This design was run with modified .lib files in place of the original ASAP7 PDK's. Gate delays, capacitances and power were changed (see the excerpt below), so these are not the results of the original ASAP7. The PDK's .lef, .gds and wire RC files are unchanged.

`src/rtl/can_error_frame_tx_pkg.sv`:
```
// Shared CAN error-signalling definitions: FSM state encodings, bus levels and default frame lengths.
package can_error_frame_tx_pkg;

    localparam int FLAG_LEN_DEF  = 6;
    localparam int DELIM_LEN_DEF = 8;
    localparam int EXT_DOM_DEF   = 14;
    localparam int EXT_REP_DEF   = 8;

    localparam logic BUS_DOM = 1'b0;
    localparam logic BUS_REC = 1'b1;

    typedef enum logic [1:0] {
        S_IDLE       = 2'd0,
        S_FLAG       = 2'd1,
        S_WAIT_DELIM = 2'd2,
        S_DELIM      = 2'd3
    } state_t;

    // True when dom_nxt is first, first+rep, first+2*rep, ...
    function automatic logic ext_dom_hit(input logic [7:0] dom_nxt, input int first, input int rep);
        logic [7:0] diff;
        diff = dom_nxt - 8'(first);
        return (dom_nxt >= 8'(first)) && ((diff % 8'(rep)) == 8'd0);
    endfunction

endpackage

```
`src/rtl/can_sat_counter.sv`:
```
// Saturating up-counter with synchronous clear and load; clear wins over load, load over increment.
module can_sat_counter #(
    parameter int WIDTH = 4
) (
    input  logic             clk,
    input  logic             rst_n,
    input  logic             clr,
    input  logic             ld,
    input  logic [WIDTH-1:0] ld_val,
    input  logic             inc,
    output logic [WIDTH-1:0] cnt
);

    always_ff @(posedge clk or negedge rst_n) begin
        if (!rst_n) begin
            cnt <= '0;
        end else if (clr) begin
            cnt <= '0;
        end else if (ld) begin
            cnt <= ld_val;
        end else if (inc && (cnt != '1)) begin
            cnt <= cnt + 1'b1;
        end
    end

endmodule

```
`src/rtl/can_error_frame_tx.sv`:
```
// CAN error-frame transmitter: serialises error flag and delimiter, reports completion and bus faults.
// Optional frame/abort statistics outputs are enabled with `define CAN_ERRTX_STATS_EN.
//
// state      | meaning
// IDLE       | no error frame, tx recessive
// FLAG       | sending error flag (dominant if active, recessive if passive)
// WAIT_DELIM | flag done, waiting for first recessive bit, watching extended dominant
// DELIM      | counting recessive delimiter bits
module can_error_frame_tx
    import can_error_frame_tx_pkg::*;
#(
    parameter int FLAG_LEN  = FLAG_LEN_DEF,
    parameter int DELIM_LEN = DELIM_LEN_DEF,
    parameter int EXT_DOM   = EXT_DOM_DEF
) (
    input  logic        clk,
    input  logic        rst_n,
    input  logic        bit_tick,
    input  logic        rx_bit,
    input  logic        error_frame_req,
    input  logic        error_passive,
    input  logic        bus_off,
    output logic        tx_bit,
    output logic        busy,
    output logic        error_frame_sent,
    output logic        ext_dom_err,
    output logic        delim_form_err
`ifdef CAN_ERRTX_STATS_EN
    ,
    output logic [15:0] err_frame_cnt,
    output logic [7:0]  abort_cnt
`endif
);

    state_t     state;
    logic       req_q;
    logic       passive_q;
    logic       prev_rx;
    logic [3:0] bit_cnt;
    logic [3:0] eq_cnt;
    logic [7:0] dom_cnt;

    logic       start;
    logic       tick_flag;
    logic       eq_restart;
    logic [3:0] eq_nxt;
    logic       flag_done;
    logic       delim_enter;
    logic       dom_tick;
    logic       ext_hit;
    logic       delim_rec;
    logic       delim_done;
    logic       delim_err;
    logic       cnt_clr;
    logic       bit_inc;
    logic       eq_ld;
    logic       eq_inc;

    always_comb begin
        start       = (state == S_IDLE) && error_frame_req && !req_q && !bus_off;
        tick_flag   = (state == S_FLAG) && bit_tick;
        eq_restart  = (eq_cnt != 4'd0) && (rx_bit != prev_rx);
        eq_nxt      = eq_restart ? 4'd1 : eq_cnt + 4'd1;
        flag_done   = tick_flag && (passive_q ? (eq_nxt == 4'(FLAG_LEN))
                                              : (bit_cnt == 4'(FLAG_LEN - 1)));
        delim_enter = (state == S_WAIT_DELIM) && bit_tick && (rx_bit == BUS_REC);
        dom_tick    = (state == S_WAIT_DELIM) && bit_tick && (rx_bit == BUS_DOM);
        ext_hit     = dom_tick && (dom_cnt != 8'hFF)
                      && ext_dom_hit(dom_cnt + 8'd1, EXT_DOM, EXT_REP_DEF);
        delim_rec   = (state == S_DELIM) && bit_tick && (rx_bit == BUS_REC);
        delim_done  = delim_rec && (bit_cnt == 4'(DELIM_LEN - 1));
        delim_err   = (state == S_DELIM) && bit_tick && (rx_bit == BUS_DOM);
        // Any frame boundary or abort leaves every counter at zero for the next phase.
        cnt_clr     = bus_off || start || flag_done || delim_done || delim_err;
        bit_inc     = (tick_flag && !passive_q) || delim_rec;
        eq_ld       = tick_flag && passive_q && eq_restart;
        eq_inc      = tick_flag && passive_q;
    end

    can_sat_counter #(.WIDTH(4)) u_bit_cnt (
        .clk    (clk),
        .rst_n  (rst_n),
        .clr    (cnt_clr),
        .ld     (delim_enter),
        .ld_val (4'd1),
        .inc    (bit_inc),
        .cnt    (bit_cnt)
    );

    can_sat_counter #(.WIDTH(4)) u_eq_cnt (
        .clk    (clk),
        .rst_n  (rst_n),
        .clr    (cnt_clr),
        .ld     (eq_ld),
        .ld_val (4'd1),
        .inc    (eq_inc),
        .cnt    (eq_cnt)
    );

    can_sat_counter #(.WIDTH(8)) u_dom_cnt (
        .clk    (clk),
        .rst_n  (rst_n),
        .clr    (cnt_clr),
        .ld     (1'b0),
        .ld_val (8'd0),
        .inc    (dom_tick),
        .cnt    (dom_cnt)
    );

    always_ff @(posedge clk or negedge rst_n) begin
        if (!rst_n) begin
            state            <= S_IDLE;
            tx_bit           <= BUS_REC;
            busy             <= 1'b0;
            error_frame_sent <= 1'b0;
            ext_dom_err      <= 1'b0;
            delim_form_err   <= 1'b0;
            req_q            <= 1'b0;
            passive_q        <= 1'b0;
            prev_rx          <= BUS_REC;
        end else begin
            req_q            <= error_frame_req;
            error_frame_sent <= 1'b0;
            ext_dom_err      <= 1'b0;
            delim_form_err   <= 1'b0;
            tx_bit           <= ((state == S_FLAG) && !passive_q) ? BUS_DOM : BUS_REC;
            if (bus_off) begin
                state  <= S_IDLE;
                busy   <= 1'b0;
                tx_bit <= BUS_REC;
            end else begin
                case (state)
                    S_IDLE: begin
                        if (start) begin
                            state     <= S_FLAG;
                            busy      <= 1'b1;
                            passive_q <= error_passive;
                        end
                    end
                    S_FLAG: begin
                        if (bit_tick) prev_rx <= rx_bit;
                        if (flag_done) state <= S_WAIT_DELIM;
                    end
                    S_WAIT_DELIM: begin
                        ext_dom_err <= ext_hit;
                        if (delim_enter) state <= S_DELIM;
                    end
                    S_DELIM: begin
                        if (delim_done) begin
                            state            <= S_IDLE;
                            busy             <= 1'b0;
                            error_frame_sent <= 1'b1;
                        end else if (delim_err) begin
                            state          <= S_FLAG;
                            delim_form_err <= 1'b1;
                        end
                    end
                    default: begin
                        state <= S_IDLE;
                        busy  <= 1'b0;
                    end
                endcase
            end
        end
    end

`ifdef CAN_ERRTX_STATS_EN
    logic frame_inc;
    logic abort_inc;

    always_comb begin
        frame_inc = delim_done && !bus_off;
        abort_inc = (delim_err && !bus_off) || (bus_off && (state != S_IDLE));
    end

    can_sat_counter #(.WIDTH(16)) u_frame_cnt (
        .clk    (clk),
        .rst_n  (rst_n),
        .clr    (1'b0),
        .ld     (1'b0),
        .ld_val (16'd0),
        .inc    (frame_inc),
        .cnt    (err_frame_cnt)
    );

    can_sat_counter #(.WIDTH(8)) u_abort_cnt (
        .clk    (clk),
        .rst_n  (rst_n),
        .clr    (1'b0),
        .ld     (1'b0),
        .ld_val (8'd0),
        .inc    (abort_inc),
        .cnt    (abort_cnt)
    );
`endif

endmodule
```
`config.mk`:
```
export PLATFORM = asap7
export DESIGN_NAME = can_error_frame_tx
export DESIGN_NICKNAME = d
export VERILOG_FILES = /design/src/rtl/can_error_frame_tx_pkg.sv /design/src/rtl/can_sat_counter.sv /design/src/rtl/can_error_frame_tx.sv
export SDC_FILE = /design/constraint.sdc
export NUM_CORES = 1
export LEC_CHECK = 0
export ABC_CLOCK_PERIOD_IN_PS = 700
export BUFFER_PORTS_ARGS = -buffer_cell BUFx2_ASAP7_75t_R
export CORE_ASPECT_RATIO = 0.8
export CORE_MARGIN = 3
export CORE_UTILIZATION = 45
export CORNER = WC
export DETAILED_ROUTE_END_ITERATION = 10
export PLACE_DENSITY = 0.62
export SYNTH_ARGS = -nofsm -noshare
export SYNTH_HDL_FRONTEND = slang
export SYNTH_HIERARCHICAL = 1
export SYNTH_MINIMUM_KEEP_SIZE = 0
export SYNTH_SLANG_ARGS = --single-unit
export WC_NLDM_LIB_FILES = /design/modified/asap7sc7p5t_AO_RVT_SS_nldm_211120.lib /design/modified/asap7sc7p5t_INVBUF_RVT_SS_nldm_220122.lib /design/modified/asap7sc7p5t_OA_RVT_SS_nldm_211120.lib /design/modified/asap7sc7p5t_SIMPLE_RVT_SS_nldm_211120.lib /design/modified/asap7sc7p5t_SEQ_RVT_SS_nldm_220123.lib
```
`constraint.sdc`:
```
# times in ps, capacitances in fF
create_clock -name clk -period 700 [get_ports clk]
set_input_delay 35 -clock clk [delete_from_list [all_inputs] [get_ports clk]]
set_output_delay 35 -clock clk [all_outputs]
set_load 5 [all_outputs]
```
`asap7_excerpts/config.mk`:
```
# Excerpt of asap7/config.mk
# A value set with ?= is a default, which the design's own settings replace.
export DONT_USE_CELLS          = *x1p*_ASAP7* *xp*_ASAP7*
export DONT_USE_CELLS          += SDF* ICG*
export IO_PLACER_H             ?= M4
export IO_PLACER_V             ?= M5
export MIN_ROUTING_LAYER       ?= M2
export MIN_CLK_ROUTING_LAYER   ?= M4
export MAX_ROUTING_LAYER       ?= M7
```
`asap7_excerpts/tech.lef`:
```
# Excerpt of asap7/lef/asap7_tech_1x_201209.lef
LAYER M1
  TYPE ROUTING ;
  DIRECTION VERTICAL ;
  PITCH 0.036 ;
  WIDTH 0.018 ;
END M1
LAYER M2
  TYPE ROUTING ;
  DIRECTION HORIZONTAL ;
  WIDTH 0.018 ;
  PITCH 0.045 0.036 ;
END M2
LAYER M3
  TYPE ROUTING ;
  DIRECTION VERTICAL ;
  PITCH 0.036 ;
  WIDTH 0.018 ;
END M3
LAYER M4
  TYPE ROUTING ;
  DIRECTION HORIZONTAL ;
  PITCH 0.048 ;
  WIDTH 0.024 ;
END M4
LAYER M5
  TYPE ROUTING ;
  DIRECTION VERTICAL ;
  PITCH 0.048 ;
  WIDTH 0.024 ;
END M5
LAYER M6
  TYPE ROUTING ;
  DIRECTION HORIZONTAL ;
  PITCH 0.064 ;
  WIDTH 0.032 ;
END M6
LAYER M7
  TYPE ROUTING ;
  DIRECTION VERTICAL ;
  PITCH 0.064 ;
  WIDTH 0.032 ;
  TYPE ROUTING ;
  DIRECTION VERTICAL ;
END M7
# Excerpt of asap7/lef/asap7sc7p5t_28_R_1x_220121a.lef
SITE asap7sc7p5t
  CLASS CORE ;
  SIZE 0.054 BY 0.270 ;
END asap7sc7p5t
```
`asap7_excerpts/setRC.tcl`:
```
# Excerpt of asap7/setRC.tcl
# Resistance in kohm and capacitance in fF, per um of wire. Final timing uses extracted values instead.
set_layer_rc -layer M2 -resistance 4.62311E-02 -capacitance 1.84542E-01
set_layer_rc -layer M3 -resistance 3.63251E-02 -capacitance 1.53955E-01
set_layer_rc -layer M4 -resistance 2.03083E-02 -capacitance 1.89434E-01
set_layer_rc -layer M5 -resistance 1.93005E-02 -capacitance 1.71593E-01
set_layer_rc -layer M6 -resistance 1.18619E-02 -capacitance 1.76146E-01
set_layer_rc -layer M7 -resistance 1.25311E-02 -capacitance 1.47030E-01
set_wire_rc -signal -resistance 3.23151E-02 -capacitance 1.73323E-01
set_wire_rc -clock -resistance 5.13971E-02 -capacitance 1.44549E-01
```
`asap7_excerpts/modified/cells.lib`:
```
/* modified .lib (not the original values) */
/* An excerpt, not the whole library; the values are the modified ones that the flow read. It holds,
   for a selection of cell families, the type with the most instances after synthesis of the first
   run. Some cells of the worst setup path after layout of the first run are included. Some of that
   path's arcs have their delay table, with only the index points near the path's slews and loads.
   The other tables are samples, cut to their first index points. All files have the units and
   conditions of the first. Everything else is left out. */
/* /design/modified/asap7sc7p5t_AO_RVT_SS_nldm_211120.lib (modified) */
library (asap7sc7p5t_AO_RVT_SS_nldm_211120) {
  delay_model : table_lookup;
  capacitive_load_unit (1,ff);
  leakage_power_unit : "1pW";
  time_unit : "1ps";
  voltage_unit : "1V";
  nom_voltage : 0.63;
  lu_table_template (delay_template_7x7_x1) {
    variable_1 : input_net_transition;
    variable_2 : total_output_net_capacitance;
  }
  cell (AO21x1_ASAP7_75t_R) {
    area : 0.08748;
    leakage_power () {
      value : 1308.37;
    }
    pin (Y) {
      direction : output;
      function : "(A1 * A2) + (B)";
    }
    pin (A1) {
      direction : input;
      capacitance : 0.463055;
    }
    pin (A2) {
      direction : input;
      capacitance : 0.475427;
    }
    pin (B) {
      direction : input;
      capacitance : 0.476227;
    }
  }
  cell (AO21x2_ASAP7_75t_R) {
    area : 0.10206;
    pin (Y) {
      direction : output;
      function : "(A1 * A2) + (B)";
      timing () {
        related_pin : "A1";
        timing_sense : positive_unate;
        timing_type : combinational;
        cell_rise (delay_template_7x7_x1) {
          index_1 ("10, 20, 40");
          index_2 ("1.44, 2.88, 5.76");
          values ( \
            "21.4197, 25.4449, 32.5005", \
            "23.195, 27.2032, 34.2557", \
            "26.5837, 30.5907, 37.6338" \
          );
        }
      }
    }
    pin (A1) {
      direction : input;
      capacitance : 0.463458;
    }
    pin (A2) {
      direction : input;
      capacitance : 0.476717;
    }
    pin (B) {
      direction : input;
      capacitance : 0.477259;
    }
  }
}
/* /design/modified/asap7sc7p5t_INVBUF_RVT_SS_nldm_220122.lib (modified) */
library (asap7sc7p5t_INVBUF_RVT_SS_nldm_211120) {
  lu_table_template (delay_template_7x7_x1) {
    variable_1 : input_net_transition;
    variable_2 : total_output_net_capacitance;
  }
  power_lut_template (power_template_7x7_x1) {
    variable_1 : input_transition_time;
    variable_2 : total_output_net_capacitance;
  }
  cell (BUFx2_ASAP7_75t_R) {
    area : 0.0729;
    leakage_power () {
      value : 961.809;
    }
    pin (Y) {
      direction : output;
      function : "A";
      timing () {
        related_pin : "A";
        timing_sense : positive_unate;
        timing_type : combinational;
        cell_rise (delay_template_7x7_x1) {
          index_1 ("5, 10, 20");
          index_2 ("1.44, 2.88, 5.76");
          values ( \
            "17.085, 20.7934, 27.5558", \
            "18.4129, 22.1379, 28.8308", \
            "20.9279, 24.6193, 31.3879" \
          );
        }
      }
    }
    pin (A) {
      direction : input;
      capacitance : 0.36468;
    }
  }
  cell (INVx1_ASAP7_75t_R) {
    area : 0.04374;
    leakage_power () {
      value : 657.657;
    }
    pin (Y) {
      direction : output;
      function : "!A";
      timing () {
        related_pin : "A";
        timing_sense : negative_unate;
        timing_type : combinational;
        cell_rise (delay_template_7x7_x1) {
          index_1 ("40, 80");
          index_2 ("0.72, 1.44, 2.88, 5.76");
          values ( \
            "12.9073, 17.1688, 23.6197, 35.422", \
            "17.1071, 23.041, 31.9514, 45.1446" \
          );
        }
      }
      internal_power () {
        related_pin : "A";
        rise_power (power_template_7x7_x1) {
          index_1 ("5, 10");
          index_2 ("0.72, 1.44, 2.88");
          values ( \
            "0.0939608, 0.0954113, 0.0964425", \
            "0.0912748, 0.0933424, 0.0945578" \
          );
        }
      }
    }
    pin (A) {
      direction : input;
      capacitance : 0.503526;
    }
  }
}
/* /design/modified/asap7sc7p5t_OA_RVT_SS_nldm_211120.lib (modified) */
library (asap7sc7p5t_OA_RVT_SS_nldm_211120) {
  lu_table_template (delay_template_7x7_x1) {
    variable_1 : input_net_transition;
    variable_2 : total_output_net_capacitance;
  }
  cell (OA31x2_ASAP7_75t_R) {
    area : 0.2187;
    pin (Y) {
      direction : output;
      function : "(A1 * B1) + (A2 * B1) + (A3 * B1)";
      timing () {
        related_pin : "A3";
        timing_sense : positive_unate;
        timing_type : combinational;
        cell_rise (delay_template_7x7_x1) {
          index_1 ("10, 20");
          index_2 ("5.76, 11.52");
          values ( \
            "41.3559, 55.921", \
            "43.5548, 58.1129" \
          );
        }
      }
    }
    pin (A1) {
      direction : input;
      capacitance : 0.747247;
    }
    pin (A2) {
      direction : input;
      capacitance : 0.751122;
    }
    pin (A3) {
      direction : input;
      capacitance : 0.913722;
    }
    pin (B1) {
      direction : input;
      capacitance : 0.424204;
    }
  }
  cell (OAI21x1_ASAP7_75t_R) {
    area : 0.11664;
    leakage_power () {
      value : 973.697;
    }
    pin (Y) {
      direction : output;
      function : "(!A1 * !A2) + (!B)";
    }
    pin (A1) {
      direction : input;
      capacitance : 0.935698;
    }
    pin (A2) {
      direction : input;
      capacitance : 0.795674;
    }
    pin (B) {
      direction : input;
      capacitance : 1.06248;
    }
  }
}
/* /design/modified/asap7sc7p5t_SIMPLE_RVT_SS_nldm_211120.lib (modified) */
library (asap7sc7p5t_SIMPLE_RVT_SS_nldm_211120) {
  lu_table_template (delay_template_7x7_x1) {
    variable_1 : input_net_transition;
    variable_2 : total_output_net_capacitance;
  }
  power_lut_template (power_template_7x7_x1) {
    variable_1 : input_transition_time;
    variable_2 : total_output_net_capacitance;
  }
  cell (AND2x2_ASAP7_75t_R) {
    area : 0.08748;
    pin (Y) {
      direction : output;
      function : "(A * B)";
      timing () {
        related_pin : "B";
        timing_sense : positive_unate;
        timing_type : combinational;
        cell_rise (delay_template_7x7_x1) {
          index_1 ("10, 20, 40");
          index_2 ("1.44, 2.88");
          values ( \
            "26.3816, 31.4386", \
            "29.2475, 34.2907", \
            "34.8475, 39.8701" \
          );
        }
      }
    }
    pin (A) {
      direction : input;
      capacitance : 0.308772;
    }
    pin (B) {
      direction : input;
      capacitance : 0.338368;
    }
  }
  cell (AND3x1_ASAP7_75t_R) {
    area : 0.08748;
    leakage_power () {
      value : 1055.46;
    }
    pin (Y) {
      direction : output;
      function : "(A * B * C)";
    }
    pin (A) {
      direction : input;
      capacitance : 0.378581;
    }
    pin (B) {
      direction : input;
      capacitance : 0.352682;
    }
    pin (C) {
      direction : input;
      capacitance : 0.352137;
    }
  }
  cell (NAND2x1_ASAP7_75t_R) {
    area : 0.08748;
    leakage_power () {
      value : 764.925;
    }
    pin (Y) {
      direction : output;
      function : "(!A) + (!B)";
      timing () {
        related_pin : "A";
        timing_sense : negative_unate;
        timing_type : combinational;
        cell_rise (delay_template_7x7_x1) {
          index_1 ("10, 20");
          index_2 ("5.76, 11.52, 23.04");
          values ( \
            "30.1935, 52.6971, 97.6586", \
            "32.4122, 54.9057, 99.8515" \
          );
        }
      }
    }
    pin (A) {
      direction : input;
      capacitance : 0.934148;
    }
    pin (B) {
      direction : input;
      capacitance : 0.933688;
    }
  }
  cell (NOR2x1_ASAP7_75t_R) {
    area : 0.08748;
    leakage_power () {
      value : 1487.78;
    }
    pin (Y) {
      direction : output;
      function : "(!A * !B)";
      timing () {
        related_pin : "B";
        timing_sense : negative_unate;
        timing_type : combinational;
        cell_fall (delay_template_7x7_x1) {
          index_1 ("10, 20, 40, 80");
          index_2 ("0.72, 1.44");
          values ( \
            "11.5047, 15.1258", \
            "14.9955, 18.7026", \
            "19.9798, 25.0276", \
            "27.0571, 34.1641" \
          );
        }
      }
    }
    pin (A) {
      direction : input;
      capacitance : 0.82738;
    }
    pin (B) {
      direction : input;
      capacitance : 0.840976;
    }
  }
  cell (OR3x1_ASAP7_75t_R) {
    area : 0.08748;
    leakage_power () {
      value : 1057.53;
    }
    pin (Y) {
      direction : output;
      function : "(A) + (B) + (C)";
      timing () {
        related_pin : "C";
        timing_sense : positive_unate;
        timing_type : combinational;
        cell_rise (delay_template_7x7_x1) {
          index_1 ("80, 160");
          index_2 ("0.72, 1.44, 2.88");
          values ( \
            "37.1895, 41.8098, 50.5828", \
            "47.8342, 52.6567, 61.4687" \
          );
        }
      }
      internal_power () {
        related_pin : "C";
        rise_power (power_template_7x7_x1) {
          index_1 ("5, 10, 20");
          index_2 ("0.72, 1.44, 2.88");
          values ( \
            "0.080323, 0.083204, 0.0854764", \
            "0.0787175, 0.0815994, 0.0840247", \
            "0.0747802, 0.0772059, 0.079763" \
          );
        }
      }
    }
    pin (A) {
      direction : input;
      capacitance : 0.411884;
    }
    pin (B) {
      direction : input;
      capacitance : 0.383177;
    }
    pin (C) {
      direction : input;
      capacitance : 0.383568;
    }
  }
  cell (TIEHIx1_ASAP7_75t_R) {
    area : 0.04374;
    leakage_power () {
      value : 0.58683;
    }
    pin (H) {
      direction : output;
      function : "1";
    }
  }
  cell (XNOR2x1_ASAP7_75t_R) {
    area : 0.17496;
    leakage_power () {
      value : 2625.67;
    }
    pin (Y) {
      direction : output;
      function : "(A * B) + (!A * !B)";
      timing () {
        related_pin : "A";
        timing_sense : positive_unate;
        timing_type : combinational;
        when : "B";
        cell_rise (delay_template_7x7_x1) {
          index_1 ("5, 10, 20");
          index_2 ("0.72, 1.44, 2.88");
          values ( \
            "21.9354, 24.5785, 28.9106", \
            "23.0505, 25.6322, 30.123", \
            "25.7186, 28.2051, 32.5906" \
          );
        }
      }
    }
    pin (A) {
      direction : input;
      capacitance : 1.00303;
    }
    pin (B) {
      direction : input;
      capacitance : 1.00938;
    }
  }
}
/* /design/modified/asap7sc7p5t_SEQ_RVT_SS_nldm_220123.lib (modified) */
library (asap7sc7p5t_SEQ_RVT_SS_nldm_220123) {
  lu_table_template (delay_template_7x7) {
    variable_1 : input_net_transition;
    variable_2 : total_output_net_capacitance;
  }
  power_lut_template (passive_power_template_7x1) {
    variable_1 : input_transition_time;
  }
  cell (DFFASRHQNx1_ASAP7_75t_R) {
    area : 0.37908;
    leakage_power () {
      value : 4324.74;
    }
    pin (QN) {
      direction : output;
      function : "IQN";
      timing () {
        related_pin : "CLK";
        timing_sense : non_unate;
        timing_type : rising_edge;
        cell_fall (delay_template_7x7) {
          index_1 ("20, 40, 80");
          index_2 ("2.88, 5.76, 11.52");
          values ( \
            "82.0748, 97.4835, 121.995", \
            "87.2602, 102.658, 127.196", \
            "95.55, 110.964, 135.506" \
          );
        }
      }
    }
    pin (CLK) {
      direction : input;
      capacitance : 0.386244;
      internal_power () {
        when : "(!D * !RESETN * !SETN * !QN)";
        rise_power (passive_power_template_7x1) {
          index_1 ("5, 10");
          values ( \
            "0.193164, 0.191733" \
          );
        }
      }
    }
    pin (D) {
      direction : input;
      capacitance : 0.469752;
    }
    pin (RESETN) {
      direction : input;
      capacitance : 0.626582;
    }
    pin (SETN) {
      direction : input;
      capacitance : 0.913505;
    }
    ff (IQN,IQNN) {
      clear : "!SETN";
      clocked_on : "CLK";
      next_state : "!D";
      preset : "!RESETN";
    }
  }
}
```
The following results are with the modified .lib, not the original.
; The excerpt's cells in the synthesized netlist of the first run
[synth_cells_by_type]
columns = cell_type, count, total_area_um2
row1 = INVx1, 40, 1.750
row2 = DFFASRHQNx1, 26, 9.856
row3 = OR3x1, 20, 1.750
row4 = NAND2x1, 15, 1.312
row5 = BUFx2, 15, 1.094
row6 = AND3x1, 14, 1.225
row7 = AO21x1, 12, 1.050
row8 = AND2x2, 9, 0.787
row9 = NOR2x1, 9, 0.787
row10 = OAI21x1, 7, 0.816
row11 = TIEHIx1, 4, 0.175
row12 = XNOR2x1, 2, 0.350
row13 = OA31x2, 1, 0.219
row14 = AO21x2, 1, 0.102
row15 = other types (22), 67, 8.223
row16 = total, 242, 29.495

; Slew, load and delay along the final worst setup path of the first run
; With extracted wires. A load is pins plus wire; the timer also models wire resistance, so a delay can differ from the table's value at that load.
[layout_path_start]
path_kind = register to register
launch_clk_at_ps = 50.4
[layout_path_arcs]
columns = cell_type, arc, edge_in_out, input_wire_delay_ps, in_slew_ps, load_cap_fF, arc_delay_ps, t_out_ps
row1 = DFFASRHQNx1, CLK to QN, rise to fall, 0.0, 47.2, 4.06, 94.9, 145.3
row2 = INVx1, A to Y, fall to rise, 0.4, 55.4, 1.77, 21.1, 166.8
row3 = AND2x2, B to Y, rise to rise, 0.1, 25.7, 0.44, 27.3, 194.2
row4 = AND5x1, E to Y, rise to rise, 0.0, 10.5, 1.65, 58.7, 252.9
row5 = NOR2x1, B to Y, rise to fall, 0.1, 33.4, 0.88, 19.3, 272.4
row6 = AND3x1, B to Y, fall to fall, 0.0, 22.7, 1.03, 26.0, 298.5
row7 = NAND2x1, A to Y, fall to rise, 0.1, 14.0, 9.58, 44.8, 343.3
row8 = OR3x1, C to Y, rise to rise, 2.0, 94.1, 0.96, 40.6, 385.9
row9 = OA31x2, A3 to Y, rise to rise, 0.1, 19.2, 8.70, 50.0, 435.9
row10 = AND2x4, B to Y, rise to rise, 1.2, 56.9, 3.14, 37.3, 474.4
row11 = AO21x2, A1 to Y, rise to rise, 0.2, 18.0, 0.63, 20.6, 495.2
[layout_path_end]
arrival_ps = 495.3
required_ps = 728.0
path_slack_ps = 232.7

The following results are with the modified .lib, not the original.
==> flow_metrics.tcl, run 1 <==
set metrics [dict create \
    worst-path-max-fanout 12 \
    synth_area_leader_cell "DFFASRHQNx1" \
    synth_compound_area_frac 0.188 \
    hold_violations 0 \
    clockBufferDepth 2 \
    synthDominantCellAreaShare 0.334 \
    dpl-instance-area_um2 30.5 \
    diodes 0 \
    cp.required_ps 728 \
    routed_wl_um 492 \
    die-area_um2 199 \
    route.detailed.drc 0 \
    grtUsageTotal 0.0303 \
    io_pins 12 \
    ys_types 36 \
    synth.most_common_cell "INVx1" \
    drv_slew 0 \
    cts_tree "built" \
    fmax_mhz 2140 \
    layout.cells.non_filler 323 \
    portBuffers 11 \
    worstMarginPinSlew_ps 119 \
    fin_skew_ps 6.60 \
    multi_input_comb_area_um2 14.7 \
    syn2layout_area_growth_pct 5.78 \
    slew_headroom 0.628 \
    max_cap_viol_count 0 \
    nFillCells 317 \
    htree_num_levels 1 \
    antenna_left 0 \
    synth_area_leaders "DFFASRHQNx1 33%, INVx1 5.9%, OR3x1 5.9%" \
    finalSetupViolCount 0 \
    start_util 0.485 \
    grt_pass1_wl_um 815 \
    arrival_ps 495 \
    synth_fa_ha_area_frac 0 \
    synth_comb_area_leader "simple AND/OR/NAND/NOR gates" \
    synthTopCellsByCount "40 x INVx1, 26 x DFFASRHQNx1, 20 x OR3x1" \
    synth-xor-area-share 0.0119 \
    synthSimpleGateAreaFrac 0.298 \
    synth.avg_cell_area_um2 0.122 \
    vias 1962 \
    run_status "complete, no violations" \
    gr-total-overflow 0 \
    wl_m4_um 60 \
    wl_m2_um 221 \
    grt_max_degree 27 \
    yosys_warnings 35 \
    post_drt_wl_per_cell_um 1.52 \
    cp-start-kind "register" \
    p_per_area_nw_per_um2 3220 \
    core_area_um2 60.9 \
    endpoint_kind "register" \
    vias_per_cell 6.07 \
    dieHeight_um 13.2 \
    fp-row-count 25 \
    gp_congestion 0.530 \
    drive_gt1_frac 0.190 \
    vdd_drop_max_v 0.000828 \
    ys_seq_area_frac 0.334 \
    total_power_w 0.000101 \
    die_w_um 15.1 \
    cts_root_buf "BUFx2" \
    synth_area_um2 29.5 \
    cts_resized 0 \
    first_iter_violations 50 \
    p_leak_nw 235 \
    min_period_ps 467 \
    critical_path_class "register to register" \
    dr_wl_m3_um 204 \
    clkTransAtPathRegs_ps 47 \
    cts-buffers-inserted 3 \
    synthArstFlopShare 1.00 \
    clock_sinks 26 \
    dr.pass1.iters 2 \
    ys_ff_latch 26 \
    period_share 0.668 \
    hold_ws_ps 10.6 \
    placed_cells_incl_taps 315 \
    dp_hpwl_um 377 \
    fin_nets 281 \
    seqCellArea_um2 9.86 \
    ys.flop_type "DFFASRHQNx1" \
    fin_area_um2 31.2 \
    hold_path_class "primary input to register" \
    rsz0062_at_grt "false" \
    synthCells 242 \
    clock_latency_ps 50 \
    tns_ps 0 \
    grt_pass1_vias 1675 \
]
through the flow:
step / util / worst slack, ps
6_report: 0.513 / 233
4_1_cts: 0.511 / 233
5_1_grt: 0.513 / 217
2_1_floorplan: - / 277
3_5_place_dp: 0.502 / 241
3_3_place_gp: 0.502 / 249
report_power, final:
| part | internal, W | total (W) | leakage, nW | switching, W |
|---|---|---|---|---|
| clock network | 0.00000766 | 0.0000172 | 2.89 | 0.00000951 |
| logic | 0.0000254 | 0.0000455 | 174 | 0.0000199 |
| registers | 0.0000292 | 0.0000378 | 57.8 | 0.00000854 |
| total | 0.0000623 | 0.000101 | 235 | 0.0000380 |
worst paths after layout:
kind / from / endpoint / slack (ps) / depth (start not counted)
setup / recovery: u_bit_cnt/cnt[0] / u_dom_cnt/cnt[6] / 233 / 10
hold / removal: bus_off / delim_form_err / 11 / 2
setup reg to reg: u_bit_cnt/cnt[0] / u_dom_cnt/cnt[6] / 233 / 10
hold reg to reg: busy / busy / 67 / 2
max in group asynchronous: rst_n / prev_rx / 631 / 2
min in group asynchronous: rst_n / ext_dom_err / 11 / 2
what timing repair did:
| action | in CTS | in global routing |
|---|---|---|
| setup buffers | 0 | 0 |
| endpoints found under the hold margin | 12 | 1 |
| hold buffers | 3 | 1 |
worst max-delay path, stage by stage (launching register included):
cell and delay (ps):
DFFASRHQNx1 95, INVx1 21, AND2x2 27, AND5x1 59
NOR2x1 19, AND3x1 26, NAND2x1 45, OR3x1 41
OA31x2 50, AND2x4 37, AO21x2 21
layer usage:
| metal | GRT usage | part of all wire | up-vias |
|---|---|---|---|
| M1 | - | - | 809 |
| M2 | 0.0799 | 0.45 | 1052 |
| M3 | 0.0470 | 0.41 | 95 |
| M4 | 0.0170 | 0.12 | 6 |
| M5 | 0.00457 | 0.012 | 0 |
| M6 | 0 | 0 | 0 |
| M7 | 0 | 0 | - |
cells in the final DEF (no fill, tap or decap), drive strengths merged:
cell type,synthesis,layout
OA21,6,6
OA31,1,1
XNOR2,2,2
AOI211,2,2
OR3,20,20
OR2,2,2
NAND2,15,15
NOR2,12,12
OR4,7,7
AO32,1,1
AND2,10,10
TIELO,1,15
AO22,2,2
OAI21,7,7
INV,42,42
AO21,13,13
AOI21,11,11
AND3,14,14
DFFASRHQN,26,26
AND4,4,4
OA211,5,5
AND5,1,1
OR5,5,5
BUF,26,19
NAND3,2,2
TIEHI,4,28
AO33,1,1
final cells by class:
cell class,count,share of cell area
tie,43,0.0603
sequential,26,0.316
inverter,42,0.0598
timing repair buffer,15,0.0350
tap,50,0.0467
clock buffer,4,0.0117
multi-input combinational,143,0.471
kinds of logic after synthesis:
group | count (synthesis)
XOR/XNOR | 2
other | 5
AND/OR/NAND/NOR | 92
buffers and inverters | 68
AO/OA/AOI/OAI | 49
flip-flops | 26
sequential cells by signal, summed over array words and instances, names as in the netlist, 2 cells and up:
signal	flops
u_dom_cnt/cnt	8
u_bit_cnt/cnt	4
u_eq_cnt/cnt	4
state	2
Note: power is estimated with default switching activity, not from simulation.
==> run 2, diff against run 1 <==
--- a/config.mk
+++ b/config.mk
@@ -5,7 +5,7 @@
 export SDC_FILE = /design/constraint.sdc
 export NUM_CORES = 1
 export LEC_CHECK = 0
-export ABC_CLOCK_PERIOD_IN_PS = 700
+export ABC_CLOCK_PERIOD_IN_PS = 440
 export BUFFER_PORTS_ARGS = -buffer_cell BUFx2_ASAP7_75t_R
 export CORE_ASPECT_RATIO = 0.8
 export CORE_MARGIN = 3
==> constraint.sdc (replaced) <==
# times in ps, capacitances in fF
create_clock -name clk -period 440 [get_ports clk]
set_input_delay 22 -clock clk [delete_from_list [all_inputs] [get_ports clk]]
set_output_delay 22 -clock clk [all_outputs]
set_load 5 [all_outputs]
The following results are with the modified .lib, not the original.
==> run 2 against run 1 <==
Net effect:
- wire length increased by 5.3%
- maximum frequency rose by 15%
- power grew 62%
- worst hold slack worse by 10 ps
- clock-buffer cell count is 1 lower
- clock skew decreased by 1.8 ps
- sequential power rose by 52%
- via count grew 3.6%
- largest cell class unchanged
==> flow_metrics.tcl, run 2 (synthesis gave the netlist of run 1 again) <==
set metrics [dict create \
    run_status "complete, no violations" \
    crit_family "simple AND/OR/NAND/NOR gates" \
    syn2layout_area_growth_pct 8.50 \
    antenna_left 0 \
    hold_path_class "primary input to asynchronous set/reset pin" \
    reg_top3 "u_dom_cnt/cnt (8), u_bit_cnt/cnt (4), u_eq_cnt/cnt (4)" \
    critical_path_class "register to register" \
    p_leak_nw 245 \
    grt_max_degree 27 \
    vdd_drop_max_v 0.00159 \
    tns_ps 0 \
    finalSetupViolCount 0 \
    postCtsSetupBuffers 0 \
    fin_skew_ps 4.80 \
    first_iter_violations 76 \
    fin_ws_ps 33.8 \
    dpl-instance-area_um2 31.4 \
    diodes 0 \
    htree_num_levels 1 \
    cp-start-kind "register" \
    gp_congestion 0.507 \
    io_pins 12 \
    vias_per_cell 6.18 \
    total_power_w 0.000162 \
    cp.required_ps 468 \
    largest_reg_flops 8 \
    fin_area_um2 32.0 \
    worstMarginPinSlew_ps 125 \
    clockBufferDepth 2 \
    gr-total-overflow 0 \
    route.detailed.drc 0 \
    slew_headroom 0.610 \
    arrival_ps 434 \
    layout_common_cells "40 x INVx1, 28 x TIEHIx1, 26 x DFFASRHQNx1, 20 x OR3x1, 19 x BUFx2" \
    final_common_cell "INVx1" \
    clkTransAtPathRegs_ps 42 \
    grtUsageTotal 0.0321 \
    nFillCells 352 \
    worst-path-max-fanout 7 \
    portBuffers 11 \
    critPathMaxStageDelay_ps 90 \
    cts-buffers-inserted 3 \
    drv_slew 0 \
    routed_wl_um 518 \
    clock_sinks 26 \
    rsz0062_at_grt "false" \
    grt_pass1_wl_um 860 \
    clock_latency_ps 48 \
    worst-path-buf-inv 1 \
    cts_hold_buf 5 \
    start_util 0.485 \
    hold_ws_ps 0.402 \
    fin_nets 288 \
    drive_gt1_frac 0.208 \
    endpoint_kind "register" \
    period_share 0.923 \
    fmax_mhz 2460 \
    dr.pass1.iters 2 \
    min_period_ps 406 \
    cts_resized 0 \
    path_cells "INVx1 -> AND2x2 -> AND5x1 -> NOR2x1 -> AND3x1 -> NAND2x1 -> OR3x1 -> OA31x2 -> AND2x4 -> AO21x2" \
    slowest_stage "DFFASRHQNx1" \
    cts_tree "built" \
    die-area_um2 199 \
    dieHeight_um 13.2 \
    vias 2032 \
    regMostFlops "u_dom_cnt/cnt" \
    max_cap_viol_count 0 \
    post_drt_wl_per_cell_um 1.57 \
    core_area_um2 60.9 \
    fp-row-count 25 \
    hold_violations 0 \
    dp_hpwl_um 397 \
    grt_pass1_vias 1801 \
    p_per_area_nw_per_um2 5070 \
    cts_root_buf "BUFx2" \
    die_w_um 15.1 \
    place_ws_ps 42.3 \
]
==> run 2: worst paths after layout <==
kind                                       start               end  slack, ps  depth (start not counted)
worst max-delay path            u_bit_cnt/cnt[1]  u_dom_cnt/cnt[6]         34                         10
min in group clk                 error_frame_req             req_q          4                          3
max in group asynchronous                  rst_n           prev_rx        381                          2
worst max register to register  u_bit_cnt/cnt[1]  u_dom_cnt/cnt[6]         34                         10
worst min register to register              busy              busy         65                          2
worst min-delay path                       rst_n  u_dom_cnt/cnt[3]        0.4                          2
==> run 2: per-layer routing <==
layer | part of all wire | up-vias | wire length, um | track usage
M7 | 0 | - | 0 | 0
M6 | 0 | 0 | 0 | 0
M5 | 0.012 | 0 | 6 | 0.00516
M4 | 0.10 | 6 | 54 | 0.0166
M3 | 0.41 | 83 | 211 | 0.0519
M2 | 0.47 | 1122 | 245 | 0.0831
M1 | - | 821 | - | -
==> run 2: worst register-to-register path: cells and delay by family (launching register included) <==
| family | cells | stage delay [ps] |
|---|---|---|
| simple gates | 7 | 219 |
| buf+inv | 1 | 20 |
| compound gates | 2 | 56 |
| flops | 1 | 90 |
==> run 2: metrics by stage <==
stage | util | instances
3_3_place_gp | 0.516 | 321
6_report | 0.526 | 329
5_1_grt | 0.526 | 329
4_1_cts | 0.526 | 329
2_1_floorplan | - | 280
3_5_place_dp | 0.516 | 321
==> run 2: final cells by class <==
| cell class | count | area [um2] | share of cell area |
|---|---|---|---|
| Multi-Input combinational cell | 143 | 14.7 | 0.459 |
| Inverter | 42 | 1.87 | 0.0583 |
| Tie cell | 43 | 1.88 | 0.0588 |
| Timing Repair Buffer | 22 | 2.04 | 0.0638 |
| Clock buffer | 3 | 0.219 | 0.00683 |
| Tap cell | 50 | 1.46 | 0.0456 |
| Sequential cell | 26 | 9.86 | 0.308 |
==> run 2: power by group <==
group          internal [W]  switching (W)
Sequential        0.0000465      0.0000108
Clock            0.00000670      0.0000141
Combinational     0.0000482      0.0000358
Total              0.000101      0.0000607
==> run 3, diff against run 2 <==
--- a/config.mk
+++ b/config.mk
@@ -7,7 +7,7 @@
 export LEC_CHECK = 0
 export ABC_CLOCK_PERIOD_IN_PS = 440
 export BUFFER_PORTS_ARGS = -buffer_cell BUFx2_ASAP7_75t_R
-export CORE_ASPECT_RATIO = 0.8
+export CORE_ASPECT_RATIO = 0.5
 export CORE_MARGIN = 3
 export CORE_UTILIZATION = 45
 export CORNER = WC
The following results are with the modified .lib, not the original.
==> run 3 against run 2 <==
Net effect:
- sequential share of layout area is 0.056 points higher
- power grew 7.9%
- maximum frequency rose by 0.93%
- combinational power grew 2%
- via count down 0.74%
- critical endpoint unchanged
- core utilization shrank 0.66 points
- die area increased by 2.7%
- global-route usage decreased by 0.085 points
==> flow_metrics.tcl, run 3 (synthesis gave the netlist of run 1 again) <==
set metrics [dict create \
    vias_per_cell 6.30 \
    cp-start-kind "register" \
    die_w_um 17.4 \
    die-area_um2 205 \
    cp.required_ps 471 \
    worst-path-max-fanout 9 \
    syn2layout_area_growth_pct 8.31 \
    arrival_ps 434 \
    antenna_left 0 \
    fin_nets 288 \
    p_per_area_nw_per_um2 5480 \
    grt_max_degree 27 \
    run_status "complete, no violations" \
    hold_path_class "primary input to asynchronous set/reset pin" \
    worstMarginPinSlew_ps 119 \
    final_common_cell "INVx1" \
    period_share 0.915 \
    clockBufferDepth 2 \
    drv_slew 0 \
    cts-buffers-inserted 3 \
    fmax_mhz 2480 \
    core_area_um2 61.5 \
    cts_tree "built" \
    tns_ps 0 \
    fp-row-count 20 \
    fin_skew_ps 3.37 \
    gr-total-overflow 0 \
    grtUsageTotal 0.0312 \
    portBuffers 11 \
    wl_m2_um 234 \
    layout_common_cells "40 x INVx1, 28 x TIEHIx1, 26 x DFFASRHQNx1, 20 x OR3x1, 16 x BUFx2" \
    p_leak_nw 248 \
    vias 2017 \
    endpoint_kind "register" \
    rr_startpoint "u_bit_cnt/cnt[0]" \
    cts_root_buf "BUFx4" \
    vdd_drop_max_v 0.00224 \
    m2_usage 0.0767 \
    grtUsagem3 0.0600 \
    first_iter_violations 59 \
    diodes 0 \
    clkTransAtPathRegs_ps 29 \
    critical_path_class "register to register" \
    routed_wl_um 514 \
    wl_m4_um 32 \
    rsz0062_at_grt "false" \
    dr.pass1.iters 4 \
    postCtsSetupBuffers 0 \
    io_pins 12 \
    slew_headroom 0.629 \
    clock_sinks 26 \
    min_period_ps 402 \
    largest_reg_flops 8 \
    finalSetupViolCount 0 \
    max_cap_viol_count 0 \
    regMostFlops "u_dom_cnt/cnt" \
    grt_pass1_vias 1877 \
    htree_num_levels 1 \
    placed_cells_incl_taps 311 \
    gp_congestion 0.524 \
    hold_violations 0 \
    dr_wl_m3_um 238 \
    startpoint "u_bit_cnt/cnt[0]" \
    route.detailed.drc 0 \
    grt_pass1_wl_um 861 \
    clock_latency_ps 53 \
    reg_top3 "u_dom_cnt/cnt (8), u_bit_cnt/cnt (4), u_eq_cnt/cnt (4)" \
    dp_hpwl_um 391 \
    layout.cells.non_filler 320 \
    grt_busiest_layer "M2" \
    use_m4 0.00689 \
    drive_gt1_frac 0.211 \
    start_util 0.479 \
    dieHeight_um 11.7 \
    post_drt_wl_per_cell_um 1.61 \
]
## run 3: cell count changes in the layout (fill, tap and decap cells not counted), sizes merged
cell,before,now
BUF,25,26
## run 3: power by group
group | total [W] | switching, W | internal, W
registers | 0.0000565 | 0.00000975 | 0.0000467
logic | 0.0000858 | 0.0000376 | 0.0000480
clock network | 0.0000328 | 0.0000156 | 0.0000172
## run 3: routing by layer
metal	up-vias	part of all wire
M7	-	0
M6	0	0
M5	0	0.018
M4	4	0.062
M3	79	0.46
M2	1112	0.46
M1	822	-
## run 3: final timing paths
check	endpoint	depth (start not counted)	slack [ps]
max	u_dom_cnt/cnt[6]	10	38
min reg2reg	busy	2	67
max reg2reg	u_dom_cnt/cnt[6]	10	38
min	passive_q	2	0.7
max in group asynchronous	tx_bit	2	390
min in group clk	req_q	3	2
## run 3: metrics by stage
stage	area, um2	util	total power (W)	hold slack (ps)	setup WS [ps]
floorplan	31.2	-	0.000143	-10.1	16.5
global placement	31.1	0.506	0.000141	27.0	50.9
detailed placement	31.1	0.506	0.000142	27.3	44.9
CTS	31.9	0.519	0.000175	1.90	39.8
global route	31.9	0.519	0.000182	1.85	29.8
finish	31.9	0.519	0.000175	0.697	37.5
## run 3: layout make-up
class / instances / area [um2]
multi-input combinational: 143 / 14.7
inverter: 42 / 1.87
tap: 40 / 1.17
clock buffer: 4 / 0.452
fill: 329 / 29.6
sequential: 26 / 9.86
timing repair buffer: 22 / 2.04
tie: 43 / 1.88
## run 3: worst max-delay path, cell delays in order (launching register included)
cell and delay, ps:
DFFASRHQNx1 75, INVx1 18, AND2x2 26, AND5x1 58, NOR2x1 19, AND3x1 26, NAND2x1 21, OR3x1 30
OA31x2 49, AND2x4 37, AO21x2 21
## run 3: timing repair
action	CTS	global route
gates resized for setup	0	0
hold endpoints to repair	28	0
hold buffers	5	0
